==> config.mk <==
export PLATFORM = ihp-sg13g2
export DESIGN_NAME = line_encoder
export DESIGN_NICKNAME = d
export VERILOG_FILES = /design/src/rtl/matrix_pkg.sv /design/src/rtl/line_debounce.sv /design/src/rtl/line_encoder.sv
export SDC_FILE = /design/constraint.sdc
export NUM_CORES = 1
export LEC_CHECK = 0
export ABC_AREA = 1
export BUFFER_PORTS_ARGS = -buffer_cell sg13g2_buf_1
export CAP_MARGIN = 25
export CORE_MARGIN = 24
export CORE_UTILIZATION = 49
export CTS_CLUSTER_SIZE = 4
export DETAILED_ROUTE_END_ITERATION = 7
export PLACE_DENSITY = 0.77
export SYNTH_ARGS = -nofsm -noshare
export SYNTH_HDL_FRONTEND = slang
export SYNTH_SLANG_ARGS = --single-unit
==> constraint.sdc <==
create_clock -name clk -period 3.4 [get_ports clk]
set_clock_uncertainty 0.05 [all_clocks]
set_input_delay 0 -clock clk [delete_from_list [all_inputs] [get_ports clk]]
set_output_delay 0 -clock clk [all_outputs]
set_load 0.01 [all_outputs]
==> src/rtl/matrix_pkg.sv <==
// Shared definitions for the matrix line encoder: switch code values and FSM states.
package matrix_pkg;

    localparam int unsigned VEC_W  = 8;
    localparam int unsigned CODE_W = 3;

    localparam logic [CODE_W-1:0] CODE_L0      = 3'b110;
    localparam logic [CODE_W-1:0] CODE_L1      = 3'b100;
    localparam logic [CODE_W-1:0] CODE_L2      = 3'b101;
    localparam logic [CODE_W-1:0] CODE_L3      = 3'b010;
    localparam logic [CODE_W-1:0] CODE_L4      = 3'b011;
    localparam logic [CODE_W-1:0] CODE_L5      = 3'b001;
    localparam logic [CODE_W-1:0] CODE_L6      = 3'b000;
    localparam logic [CODE_W-1:0] CODE_DISPLAY = 3'b111;

    typedef enum logic {
        IDLE    = 1'b0,
        PUBLISH = 1'b1
    } enc_state_t;

endpackage

==> src/rtl/line_debounce.sv <==
// Two-flop synchroniser plus hold-time debounce; pulses o_stable_c once per newly settled vector.
module line_debounce
    import matrix_pkg::*;
#(
    parameter int unsigned DEB_CYCLES = 16,
    parameter int unsigned CNT_W      = 16
) (
    input  logic             clk,
    input  logic             rst_n,
    input  logic [VEC_W-1:0] i_vec,
    output logic [VEC_W-1:0] o_vec,
    output logic             o_stable_c
);

    localparam logic [CNT_W-1:0] CNT_MAX = CNT_W'(DEB_CYCLES);
    localparam logic [CNT_W-1:0] CNT_PRE = CNT_W'(DEB_CYCLES - 1);

    logic [VEC_W-1:0] r_sync1;
    logic [VEC_W-1:0] r_sync2;
    logic [VEC_W-1:0] r_prev;
    logic [CNT_W-1:0] r_cnt;
    logic             w_same;

    assign w_same = (r_sync2 == r_prev);

    // Counter restarts on any change and saturates once the vector has settled.
    always_ff @(posedge clk or negedge rst_n) begin
        if (!rst_n) begin
            r_sync1 <= '0;
            r_sync2 <= '0;
            r_prev  <= '0;
            r_cnt   <= '0;
        end else begin
            r_sync1 <= i_vec;
            r_sync2 <= r_sync1;
            r_prev  <= r_sync2;
            if (!w_same) begin
                r_cnt <= '0;
            end else if (r_cnt != CNT_MAX) begin
                r_cnt <= r_cnt + CNT_W'(1);
            end
        end
    end

    assign o_stable_c = w_same && (r_cnt == CNT_PRE);
    assign o_vec      = r_prev;

endmodule

==> src/rtl/line_encoder.sv <==
// Encodes debounced one-hot panel lines into a 3-bit switch code delivered over valid/ready.
module line_encoder
    import matrix_pkg::*;
#(
    parameter int unsigned DEB_CYCLES = 16,
    parameter int unsigned CNT_W      = 16
) (
    input  logic              clk,
    input  logic              rst_n,
    input  logic [6:0]        lines_in,
    input  logic              display_in,
    output logic [CODE_W-1:0] code_out,
    output logic              code_valid,
    input  logic              code_ready,
    output logic              err_multi,
    output logic              overrun,
    input  logic              err_clear
);

    logic [VEC_W-1:0]  w_vec;
    logic              w_stable;
    logic [CODE_W-1:0] w_code;
    logic              w_onehot;
    logic              w_zero;
    logic              w_multi;
    logic              w_hs;
    logic              w_new;

    enc_state_t        r_state;
    enc_state_t        w_state_nxt;
    logic [CODE_W-1:0] r_code;
    logic [CODE_W-1:0] w_code_nxt;
    logic              r_valid;
    logic              w_valid_nxt;
    logic              r_err;
    logic              w_err_nxt;
    logic              r_ovr;
    logic              w_ovr_nxt;
    logic              r_last_vld;
    logic              w_last_vld_nxt;
    logic [CODE_W-1:0] r_last_code;
    logic [CODE_W-1:0] w_last_code_nxt;

    line_debounce #(
        .DEB_CYCLES (DEB_CYCLES),
        .CNT_W      (CNT_W)
    ) u_debounce (
        .clk        (clk),
        .rst_n      (rst_n),
        .i_vec      ({display_in, lines_in}),
        .o_vec      (w_vec),
        .o_stable_c (w_stable)
    );

    // Line-to-code table; anything that is not exactly one bit is flagged non-one-hot.
    always_comb begin
        w_code   = CODE_L6;
        w_onehot = 1'b1;
        case (w_vec)
            8'h01:   w_code = CODE_L0;
            8'h02:   w_code = CODE_L1;
            8'h04:   w_code = CODE_L2;
            8'h08:   w_code = CODE_L3;
            8'h10:   w_code = CODE_L4;
            8'h20:   w_code = CODE_L5;
            8'h40:   w_code = CODE_L6;
            8'h80:   w_code = CODE_DISPLAY;
            default: w_onehot = 1'b0;
        endcase
    end

    assign w_zero  = (w_vec == '0);
    assign w_multi = !w_zero && !w_onehot;
    assign w_hs    = r_valid && code_ready;
    assign w_new   = w_stable && w_onehot && !(r_last_vld && (w_code == r_last_code));

    always_ff @(posedge clk or negedge rst_n) begin
        if (!rst_n) begin
            r_state     <= IDLE;
            r_code      <= '0;
            r_valid     <= 1'b0;
            r_err       <= 1'b0;
            r_ovr       <= 1'b0;
            r_last_vld  <= 1'b0;
            r_last_code <= '0;
        end else begin
            r_state     <= w_state_nxt;
            r_code      <= w_code_nxt;
            r_valid     <= w_valid_nxt;
            r_err       <= w_err_nxt;
            r_ovr       <= w_ovr_nxt;
            r_last_vld  <= w_last_vld_nxt;
            r_last_code <= w_last_code_nxt;
        end
    end

    // Next-state logic; a flag being set in the same cycle as err_clear stays set.
    always_comb begin
        w_state_nxt     = r_state;
        w_code_nxt      = r_code;
        w_err_nxt       = r_err & ~err_clear;
        w_ovr_nxt       = r_ovr & ~err_clear;
        w_last_vld_nxt  = r_last_vld;
        w_last_code_nxt = r_last_code;

        if (w_stable && w_zero) begin
            w_last_vld_nxt = 1'b0;
        end
        if (w_stable && w_multi) begin
            w_err_nxt = 1'b1;
        end

        case (r_state)
            IDLE: begin
                if (w_new) begin
                    w_code_nxt      = w_code;
                    w_last_vld_nxt  = 1'b1;
                    w_last_code_nxt = w_code;
                    w_state_nxt     = PUBLISH;
                end
            end
            PUBLISH: begin
                if (w_new) begin
                    w_code_nxt      = w_code;
                    w_last_vld_nxt  = 1'b1;
                    w_last_code_nxt = w_code;
                    if (!w_hs) begin
                        w_ovr_nxt = 1'b1;
                    end
                end else if (w_hs) begin
                    w_state_nxt = IDLE;
                end
            end
            default: w_state_nxt = IDLE;
        endcase

        w_valid_nxt = (w_state_nxt == PUBLISH);
    end

    assign code_out   = r_code;
    assign code_valid = r_valid;
    assign err_multi  = r_err;
    assign overrun    = r_ovr;

endmodule

==> metrics.yaml, run 1 <==
setup_path:
  end_kind: "register"
  crit_type: "register to register"
  worst-path-max-fanout: 7
  worstPathArrival_ns: 1.45
  cp-start-kind: "register"
  worstPathRequired_ns: 3.47
  reg2reg_depth: 7
floorplan:
  nWellTaps: 0
  dieArea_sq_um: 18100
  start_util_pct: 51.0
  boundaryPins: 18
  fp.coreArea_sq_um: 7190
  std_cell_rows: 22
  die_x_um: 135
  die_height_um: 135
clock_network:
  cts_sinks: 47
  clockRootBuffer: "buf_4"
  cts_hold_buf: 11
  cts_made_buffers: 9
  cts.clk_slew.worst_paths_ns: 0.04
  tritoncts: "built"
  htree_levels: 3
  clockBufferDepth: 2
  insertion_delay_ns: 0.23
  cts_resized: 0
  cts_setup_buffers: 0
timing:
  rsz0062_at_grt: "false"
  drv_slew: 0
  setup_ws_ns: 2.01
  hold_violations: 0
  clock.fmax_ghz: 0.721
  slew-limit-headroom_pct: 90.8
  whs_ns: 0.144
  tightest_slew_ns: 0.229
  period_needed_ns: 1.39
  period_share_pct: 40.8
  drv_fanout: 0
  setup_viol_count_final: 0
  fin_setup_tns_ns: 0
synth:
  synthesis.nets: 210
  synth_cells: 198
  synth_area_per_cell_sq_um: 18.5
  ys_ff_latch: 47
  ys_seq_area_share_pct: 62.8
  yosys_warnings: 1
  yosys.cell_types.count: 23
  syn-cell-area_sq_um: 3670
global_routing:
  grt_use_metal2_pct: 10.5
  grt_pass1_wl_um: 8320
  grt_overflow: 0
  grt_busiest_layer: "Metal2"
  grt_pass1_vias: 1456
  grt_util_metal3_pct: 6.50
  track_usage_pct: 4.13
  antenna_found_initial: 0
  grt_max_degree: 9
  grt_use_metal4_pct: 0
placement:
  dpl.cell_count: 221
  globalplace.congestion: 0.495
  placement.cell_area_sq_um: 3830
  post-dp-hpwl_um: 3510
  io_buffers: 17
  dp_slack_ns: 2.02
drt:
  vias_per_cell: 5.67
  drtIter0Drc: 48
  firstDrtPassIters: 4
  routedWlPerCell_um: 19.6
  wl_um: 4750
  drc: 0
  ant_nets: 0
  vias: 1373
pwr:
  p_total_uw: 993
  power.leakage_nw: 211
  peakVddDrop_uv: 1970
  power_density_nw_per_um2: 239
cells_and_area:
  final_util_pct: 57.8
  final_nets: 255
  final_layout_size_suffix_gt1_share_pct: 11.6
  final_area_sq_um: 4150
  fin_cells: 242
  final_common_cell: "dfrbpq_1"
  final_cell_mix: "dfrbpq_1, nor2_1, buf_1"
  syn2layout_area_growth_pct: 13.2
  num_antenna_cells: 0
  n_fill_cell: 374
min_path:
  min_path_type: "register to register"
  hold_depth: 0
run:
  drv_cap: 0
run_status:
  status: "complete, no violations"
## cell usage after synthesis
| cell | instances | area, sq um |
|---|---|---|
| dfrbpq_1 | 47 | 2300 |
| and2_1 | 2 | 18.1 |
| xnor2_1 | 3 | 43.5 |
| nor2_2 | 8 | 87.1 |
| o21ai_1 | 4 | 36.3 |
| nand4_1 | 3 | 32.7 |
| inv_2 | 1 | 7.26 |
| a21oi_1 | 6 | 54.4 |
| nor3_2 | 2 | 32.7 |
| nand3b_1 | 3 | 38.1 |
| buf_1 | 1 | 7.26 |
| nor2b_1 | 3 | 27.2 |
| nand2_1 | 17 | 123 |
| nand2_2 | 7 | 76.2 |
| inv_4 | 1 | 10.9 |
| nor4_1 | 3 | 32.7 |
| nand2b_1 | 6 | 54.4 |
| nor3_1 | 14 | 127 |
| inv_1 | 18 | 98.0 |
| xor2_1 | 8 | 116 |
| nor2_1 | 27 | 196 |
| mux2_1 | 2 | 36.3 |
| nand3_1 | 12 | 109 |
## cell type report
cell class	count	area (sq um)	area share [%]
Sequential cell	47	2300	55.5
Multi-Input combinational cell	130	1240	29.9
Timing Repair Buffer	35	354	8.53
Clock buffer	9	131	3.15
Inverter	20	116	2.80
Clock inverter	1	5.44	0.131
## worst max-delay path, stage by stage, from the launching register on
cell and delay [ns]:
dfrbpq_1 0.21, xor2_1 0.11, nor4_1 0.16, nand2_1 0.24
inv_4 0.10, nand2_2 0.07, nor2_2 0.14, mux2_1 0.19
## state kept, by name, summed over array words and instances, names as in the netlist
register            flops
overrun                 1
r_last_code             3
err_multi               1
r_last_vld              1
u_debounce.o_vec        8
code_valid              1
u_debounce.r_cnt       16
u_debounce.r_sync1      8
u_debounce.r_sync2      8
## kinds of logic (layout without fill, tap and decap cells)
| kind of cell | count (synthesis) | count (layout) | synth area share (%) |
|---|---|---|---|
| compound gates | 10 | 10 | 2.47 |
| simple gates | 107 | 107 | 26.0 |
| mux | 2 | 2 | 0.990 |
| flops | 47 | 47 | 62.8 |
| xor+xnor | 11 | 11 | 4.35 |
| buf+inv | 21 | 65 | 3.36 |
## power by group
part           switching, mW  internal (mW)  total, mW
clock network          0.110         0.0980      0.208
logic                 0.0143         0.0158     0.0301
registers            0.00549          0.750      0.755
total                  0.129          0.864      0.993
## layer usage
| metal | wire [um] | up-vias |
|---|---|---|
| Metal1 | - | 769 |
| Metal2 | 2620 | 600 |
| Metal3 | 2110 | 4 |
| Metal4 | 15 | 0 |
| Metal5 | 0 | - |
## path summary, 6_finish.rpt
| check | start | end | slack [ns] |
|---|---|---|---|
| hold reg to reg | u_debounce.r_sync1[7] | u_debounce.r_sync2[7] | 0.14 |
| setup reg to reg | u_debounce.o_vec[1] | r_last_code[0] | 2.01 |
| max in group asynchronous | rst_n | u_debounce.r_sync2[2] | 2.44 |
| setup / recovery | u_debounce.o_vec[1] | r_last_code[0] | 2.01 |
| hold / removal | u_debounce.r_sync1[7] | u_debounce.r_sync2[7] | 0.14 |
| min in group asynchronous | rst_n | u_debounce.r_cnt[14] | 0.35 |
Power figures use the tool's default switching activity.
==> inputs of run 2 (changes only) <==
- clock period: 3.4 -> 1.3 ns (I/O delays scaled with it)
==> metrics.yaml, run 2 (synthesis results as in run 1) <==
timing:
  tightest_slew_ns: 0.220  # was 0.229 ns
  setup_ws_ns: -0.0237  # was 2.01 ns
  slew-limit-headroom_pct: 91.2  # was 90.8%
  period_needed_ns: 1.32  # was 1.39 ns
  drv_fanout: 0  # unchanged
  period_share_pct: 102  # was 40.8%
  hold_violations: 0  # unchanged
  rsz0062_at_grt: "true"  # was false
  drv_slew: 0  # unchanged
  clock.fmax_ghz: 0.755  # was 0.721 GHz
  setup_viol_count_final: 1  # was 0
drt:
  routedWlPerCell_um: 19.2  # was 19.6 um
  firstDrtPassIters: 4  # unchanged
  ant_nets: 0  # unchanged
  vias_per_cell: 5.53  # was 5.67
  drc: 0  # unchanged
  vias: 1459  # was 1,373
  drtIter0Drc: 67  # was 48
  wl_um: 5060  # was 4750 um
cells_and_area:
  final_layout_size_suffix_gt1_share_pct: 18.9  # was 11.6%
  final_common_cell: "dfrbpq_1"  # unchanged
  largest_register_ffs: 16  # unchanged
  seq_area_sq_um: 2310  # was 2300 sq um
  final_nets: 277  # was 255
  regMostFlops: "u_debounce.r_cnt"  # unchanged
  final_cell_mix: "dfrbpq_1, buf_1, nor2_1"  # was dfrbpq_1, nor2_1, buf_1
  n_fill_cell: 355  # was 374
  syn2layout_area_growth_pct: 19.5  # was 13.2%
  multiInputGateArea_sq_um: 1290  # was 1240 sq um
  final_util_pct: 61.0  # was 57.8%
  num_antenna_cells: 0  # unchanged
placement:
  dp_slack_ns: 0.0269  # was 2.02 ns
  globalplace.congestion: 0.493  # was 0.495
  post-dp-hpwl_um: 3630  # was 3510 um
  io_buffers: 17  # unchanged
floorplan:
  std_cell_rows: 22  # unchanged
  fp.coreArea_sq_um: 7190  # unchanged
  die_x_um: 135  # unchanged
  start_util_pct: 51.0  # unchanged
  nWellTaps: 0  # unchanged
  dieArea_sq_um: 18100  # unchanged
  die_height_um: 135  # unchanged
  boundaryPins: 18  # unchanged
setup_path:
  worstPathRequired_ns: 1.36  # was 3.47 ns
  worst-path-max-fanout: 4  # was 7
  worstPathArrival_ns: 1.38  # was 1.45 ns
  cp-start-kind: "register"  # unchanged
  startpoint: "u_debounce.o_vec[0]"  # was u_debounce.o_vec[1]
  crit_type: "register to register"  # unchanged
  end_kind: "register"  # unchanged
  r2r-start: "u_debounce.o_vec[0]"  # was u_debounce.o_vec[1]
run_status:
  status: "finished with violations"  # was complete, no violations
  violations: "negative setup slack"
clock_network:
  insertion_delay_ns: 0.22  # was 0.23 ns
  cts_made_buffers: 9  # unchanged
  cts.clk_slew.worst_paths_ns: 0.05  # was 0.04 ns
  htree_levels: 3  # unchanged
  clockBufferDepth: 2  # unchanged
  tritoncts: "built"  # unchanged
  clockRootBuffer: "buf_4"  # unchanged
  cts_sinks: 47  # unchanged
global_routing:
  track_usage_pct: 4.06  # was 4.13%
  grt_max_degree: 9  # unchanged
  antenna_found_initial: 0  # unchanged
  grt_pass1_vias: 1434  # was 1,456
  grt_overflow: 0  # unchanged
  grt_pass1_wl_um: 8140  # was 8320 um
pwr:
  power_density_nw_per_um2: 596  # was 239 nW/um^2
  switching_power_uw: 341  # was 129 uW
  pwr-share-seq_pct: 75.8  # was 76.1%
  peakVddDrop_uv: 5790  # was 1970 uV
  swShare_pct: 13.1  # was 13.0%
  p_total_mw: 2.61  # was 993 uW
  p_int_mw: 2.27  # was 864 uW
  power.leakage_nw: 201  # was 211 nW
  clkPwrFrac_pct: 20.7  # was 20.9%
  combinationalPowerShare_pct: 3.5  # was 3.0%
min_path:
  hp-start: "u_debounce.r_sync1[5]"  # was u_debounce.r_sync1[7]
  min_path_type: "register to register"  # unchanged
run:
  drv_cap: 0  # unchanged
[run 2: timing repair]
item / in CTS / in global routing
gates resized for setup: 0 / 19
hold buffers: 11 / 0
setup buffers: 0 / 15
hold endpoints to repair: 14 / 0
setup endpoints to repair: 0 / 14
[run 2: metrics by stage]
step | hold WS, ns | instance area (sq um) | instances | setup TNS, ns
final | 0.143 | 4380 | 264 | -0.0237
after global routing | 0.144 | 4380 | 264 | -0.416
after CTS | 0.146 | 4210 | 249 | 0
after detailed placement | 0.0339 | 3890 | 228 | 0
after global placement | 0.0337 | 3890 | 228 | 0
after floorplan | -0.0178 | 3670 | 198 | 0
[run 2: cell type report]
type | instances | area share [%]
inverter | 20 | 2.65
sequential | 47 | 52.8
clock buffer | 9 | 2.98
clock inverter | 1 | 0.124
multi-input combinational | 130 | 29.4
timing repair buffer | 57 | 12.1
[run 2: critical path, cell delays in order (launching register included)]
cell      delay (ns)
dfrbpq_2        0.21
nor2_2          0.10
buf_2           0.10
nand3_1         0.07
nor2_1          0.12
nor2_1          0.08
nand2b_1        0.07
xnor2_1         0.10
nand3_1         0.15
nand2_2         0.08
nand2_2         0.05
nand2_2         0.03
[run 2: final timing paths]
check | to | slack [ns] | depth (start not counted)
max | r_last_code[2] | -0.02 | 11
min | u_debounce.r_sync2[5] | 0.14 | 0
max reg2reg | r_last_code[2] | -0.02 | 11
min reg2reg | u_debounce.r_sync2[5] | 0.14 | 0
max in group asynchronous | u_debounce.r_sync2[1] | 0.46 | 4
min in group asynchronous | u_debounce.r_cnt[11] | 0.33 | 2
[run 2: power groups by stage]
stage	Clock [mW]	Sequential, mW	Combinational [mW]
6_report	0.540	1.98	0.0915
5_1_grt	0.611	1.98	0.101
4_1_cts	0.562	1.98	0.0819
3_5_place_dp	0	2.00	0.0621
3_3_place_gp	0	2.00	0.0610
2_1_floorplan	0	2.00	0.0277
[run 2: layer usage]
metal | wire [um] | global-route usage (%) | share of wire (%)
Metal2 | 2850 | 10.5 | 56
Metal3 | 2120 | 6.24 | 42
Metal4 | 97 | 0 | 1.9
Metal5 | 0 | 0 | 0
==> inputs of run 3 (changes only) <==
- CORE_UTILIZATION: 49 -> 25
- PLACE_DENSITY: 0.77 -> 0.48
- SYNTH_HIERARCHICAL: default -> 1
==> metrics.yaml, run 3 <==
setup_path:
  crit_slowest_cell: "dfrbpq_2"  # unchanged
  worst-path-max-fanout: 5  # was 4
  worstPathArrival_ns: 1.29  # was 1.38 ns
  end_kind: "register"  # unchanged
  r2r-start: "u_debounce/o_vec[4]"  # was u_debounce.o_vec[0]
  crit_type: "register to register"  # unchanged
  startpoint: "u_debounce/o_vec[4]"  # was u_debounce.o_vec[0]
  worstPathRequired_ns: 1.36  # about the same
  rr_endpoint: "r_last_code[0]"  # was r_last_code[2]
  reg2reg_depth: 13  # was 11
  cp-start-kind: "register"  # unchanged
  critPathCapture: "r_last_code[0]"  # was r_last_code[2]
  crit_chain: "buf_2, nor2_2, nand2_2, nand2_2, nand2_2, nand2_2, nand2b_1, nor2b_1, nand3_1, buf_4, nand2_2, nand2_1, nand2_1"  # was nor2_2, buf_2, nand3_1, nor2_1, nor2_1, nand2b_1, xnor2_1, nand3_1, nand2_2, nand2_2, nand2_2
  r2r_setup_slack_ns: 0.07  # was -0.02 ns
  cp_common_cell: "nand2_2"  # unchanged
  max_stage_delay_ns: 0.19  # was 0.21 ns
drt:
  drc: 0  # unchanged
  ant_nets: 0  # unchanged
  routedWlPerCell_um: 18.9  # was 19.2 um
  drtIter0Drc: 70  # was 67
  wl_um: 5320  # was 5060 um
  wl_metal4_um: 28  # was 97 um
  firstDrtPassIters: 4  # unchanged
  wl_metal2_um: 2690  # was 2850 um
  vias_per_cell: 5.40  # was 5.53
  wl_metal3_um: 2600  # was 2120 um
  vias: 1518  # was 1,459
clock_network:
  cts_sinks: 47  # unchanged
  cts_made_buffers: 9  # unchanged
  clockBufferDepth: 2  # unchanged
  tritoncts: "built"  # unchanged
  insertion_delay_ns: 0.22  # about the same
  clockRootBuffer: "buf_4"  # unchanged
  htree_levels: 3  # unchanged
  cts.clk_slew.worst_paths_ns: 0.04  # was 0.05 ns
floorplan:
  std_cell_rows: 31  # was 22
  die_height_um: 171  # was 135 um
  dieArea_sq_um: 29100  # was 18,100 sq um
  die_x_um: 171  # was 135 um
  boundaryPins: 18  # unchanged
  start_util_pct: 26.2  # was 51.0%
  nWellTaps: 0  # unchanged
  fp.coreArea_sq_um: 14300  # was 7190 sq um
synth:
  yosys_warnings: 4  # was 1
  synth_common_cells: "dfrbpq_1, nand2_1, nor2_1"  # was dfrbpq_1, nor2_1, inv_1
  synth_top_area_share_pct: 61.4  # was 62.8%
  ys_seq_area_share_pct: 61.4  # was 62.8%
  yosysTopAreaCell: "dfrbpq_1"  # unchanged
  synthTopCellsByArea: "dfrbpq_1, nand2_1, nor2_1, nor3_1, inv_1"  # was dfrbpq_1, nor2_1, nor3_1, nand2_1, xor2_1
  synth_area_per_cell_sq_um: 17.1  # was 18.5 sq um
  syn-cell-area_sq_um: 3750  # was 3670 sq um
  yosys.cell_types.count: 22  # was 23
  ys_ff_latch: 47  # unchanged
  synthesis.nets: 231  # was 210
  synth_cells: 219  # was 198
  ys.flop_type: "dfrbpq_1"  # unchanged
  yosysMostFrequentCell: "dfrbpq_1"  # unchanged
cells_and_area:
  final_util_pct: 31.1  # was 61.0%
  syn2layout_area_growth_pct: 19.1  # was 19.5%
  regMostFlops: "u_debounce/r_cnt"  # was u_debounce.r_cnt
  final_common_cell: "dfrbpq_1"  # unchanged
  final_layout_size_suffix_gt1_share_pct: 19.9  # was 18.9%
  final_cell_mix: "dfrbpq_1, buf_1, nand2_1"  # was dfrbpq_1, buf_1, nor2_1
  num_antenna_cells: 0  # unchanged
  final_nets: 294  # was 277
  largest_register_ffs: 16  # unchanged
run:
  drv_cap: 0  # unchanged
global_routing:
  grt_pass1_vias: 1564  # was 1,434
  track_usage_pct: 2.65  # was 4.06%
  grt_pass1_wl_um: 8680  # was 8140 um
  grt_max_degree: 9  # unchanged
  grt_overflow: 0  # unchanged
  antenna_found_initial: 0  # unchanged
timing:
  period_share_pct: 94.8  # was 102%
  drv_fanout: 0  # unchanged
  drv_slew: 0  # unchanged
  tightest_slew_ns: 0.231  # was 0.220 ns
  fin_setup_tns_ns: 0  # was -0.0237 ns
  rsz0062_at_grt: "true"  # unchanged
  whs_ns: 0.0265  # was 0.143 ns
  hold_violations: 0  # unchanged
  slew-limit-headroom_pct: 90.8  # was 91.2%
  clock.fmax_ghz: 0.812  # was 0.755 GHz
  setup_viol_count_final: 0  # was 1
  period_needed_ns: 1.23  # was 1.32 ns
pwr:
  power_density_nw_per_um2: 585  # was 596 nW/um^2
  peakVddDrop_uv: 5350  # was 5790 uV
  power.leakage_nw: 631  # was 201 nW
placement:
  post-dp-hpwl_um: 4030  # was 3630 um
  io_buffers: 17  # unchanged
  globalplace.congestion: 0.502  # was 0.493
run_status:
  status: "complete, no violations"  # was finished with violations
min_path:
  min_path_type: "input port to asynchronous set/reset pin"  # was register to register
## run 3: area by class of cell
type                       instances  area (sq um)
timing repair buffer              53           490
sequential                        47          2320
clock inverter                     1          5.44
fill                             969          9880
multi-input combinational        143          1360
clock buffer                       9           131
inverter                          28           161
## run 3: what timing repair did
item,CTS,global route
endpoints found under the setup margin,2,13
setup buffers,0,10
pin swaps,0,10
resized for setup,1,22
endpoints found under the hold margin,11,0
hold buffers,10,0
## run 3: where the power goes
group          total, mW  switching, mW  internal (mW)
registers           1.98         0.0135           1.96
clock network      0.545          0.288          0.257
logic             0.0912         0.0460         0.0451
## run 3: layer usage
metal | vias up | part of all wire [%] | GRT usage [%]
Metal5 | - | 0 | 0
Metal4 | 0 | 0.53 | 0
Metal3 | 10 | 49 | 4.93
Metal2 | 646 | 50 | 5.70
Metal1 | 862 | - | -
## run 3: worst max-delay path, delay by kind of cell, from the launching register on
| kind | cells | cell delay [ns] |
|---|---|---|
| buf+inv | 2 | 0.18 |
| flops | 1 | 0.19 |
| simple gates | 11 | 0.71 |
## run 3: cell families after synthesis
| kind of cell | count (synthesis) | synth area share (%) |
|---|---|---|
| AND/OR/NAND/NOR | 127 | 29.2 |
| flip-flops | 47 | 61.4 |
| buffers and inverters | 29 | 4.45 |
| AO/OA/AOI/OAI | 8 | 1.93 |
| XOR/XNOR | 8 | 3.09 |
## run 3: how the worst min path moves through the flow
stage                 from               endpoint  depth (start not counted)
2_1_floorplan  lines_in[0]  u_debounce/r_sync1[0]                          0
3_3_place_gp   lines_in[6]  u_debounce/r_sync1[6]                          1
3_5_place_dp   lines_in[6]  u_debounce/r_sync1[6]                          1
4_1_cts              rst_n   u_debounce/r_cnt[10]                          1
5_1_grt              rst_n   u_debounce/r_cnt[10]                          1
6_report             rst_n   u_debounce/r_cnt[10]                          1
## run 3: metrics by stage
step | setup WS (ns) | power, mW | cells | instance area (sq um)
after CTS | 0.0108 | 2.64 | 271 | 4310
after floorplan | 0.0201 | 2.03 | 219 | 3760
after global placement | 0.0462 | 2.07 | 251 | 4000
final | 0.0678 | 2.61 | 281 | 4470
after global routing | -0.0438 | 2.71 | 281 | 4470
after detailed placement | -0.00778 | 2.07 | 251 | 4000
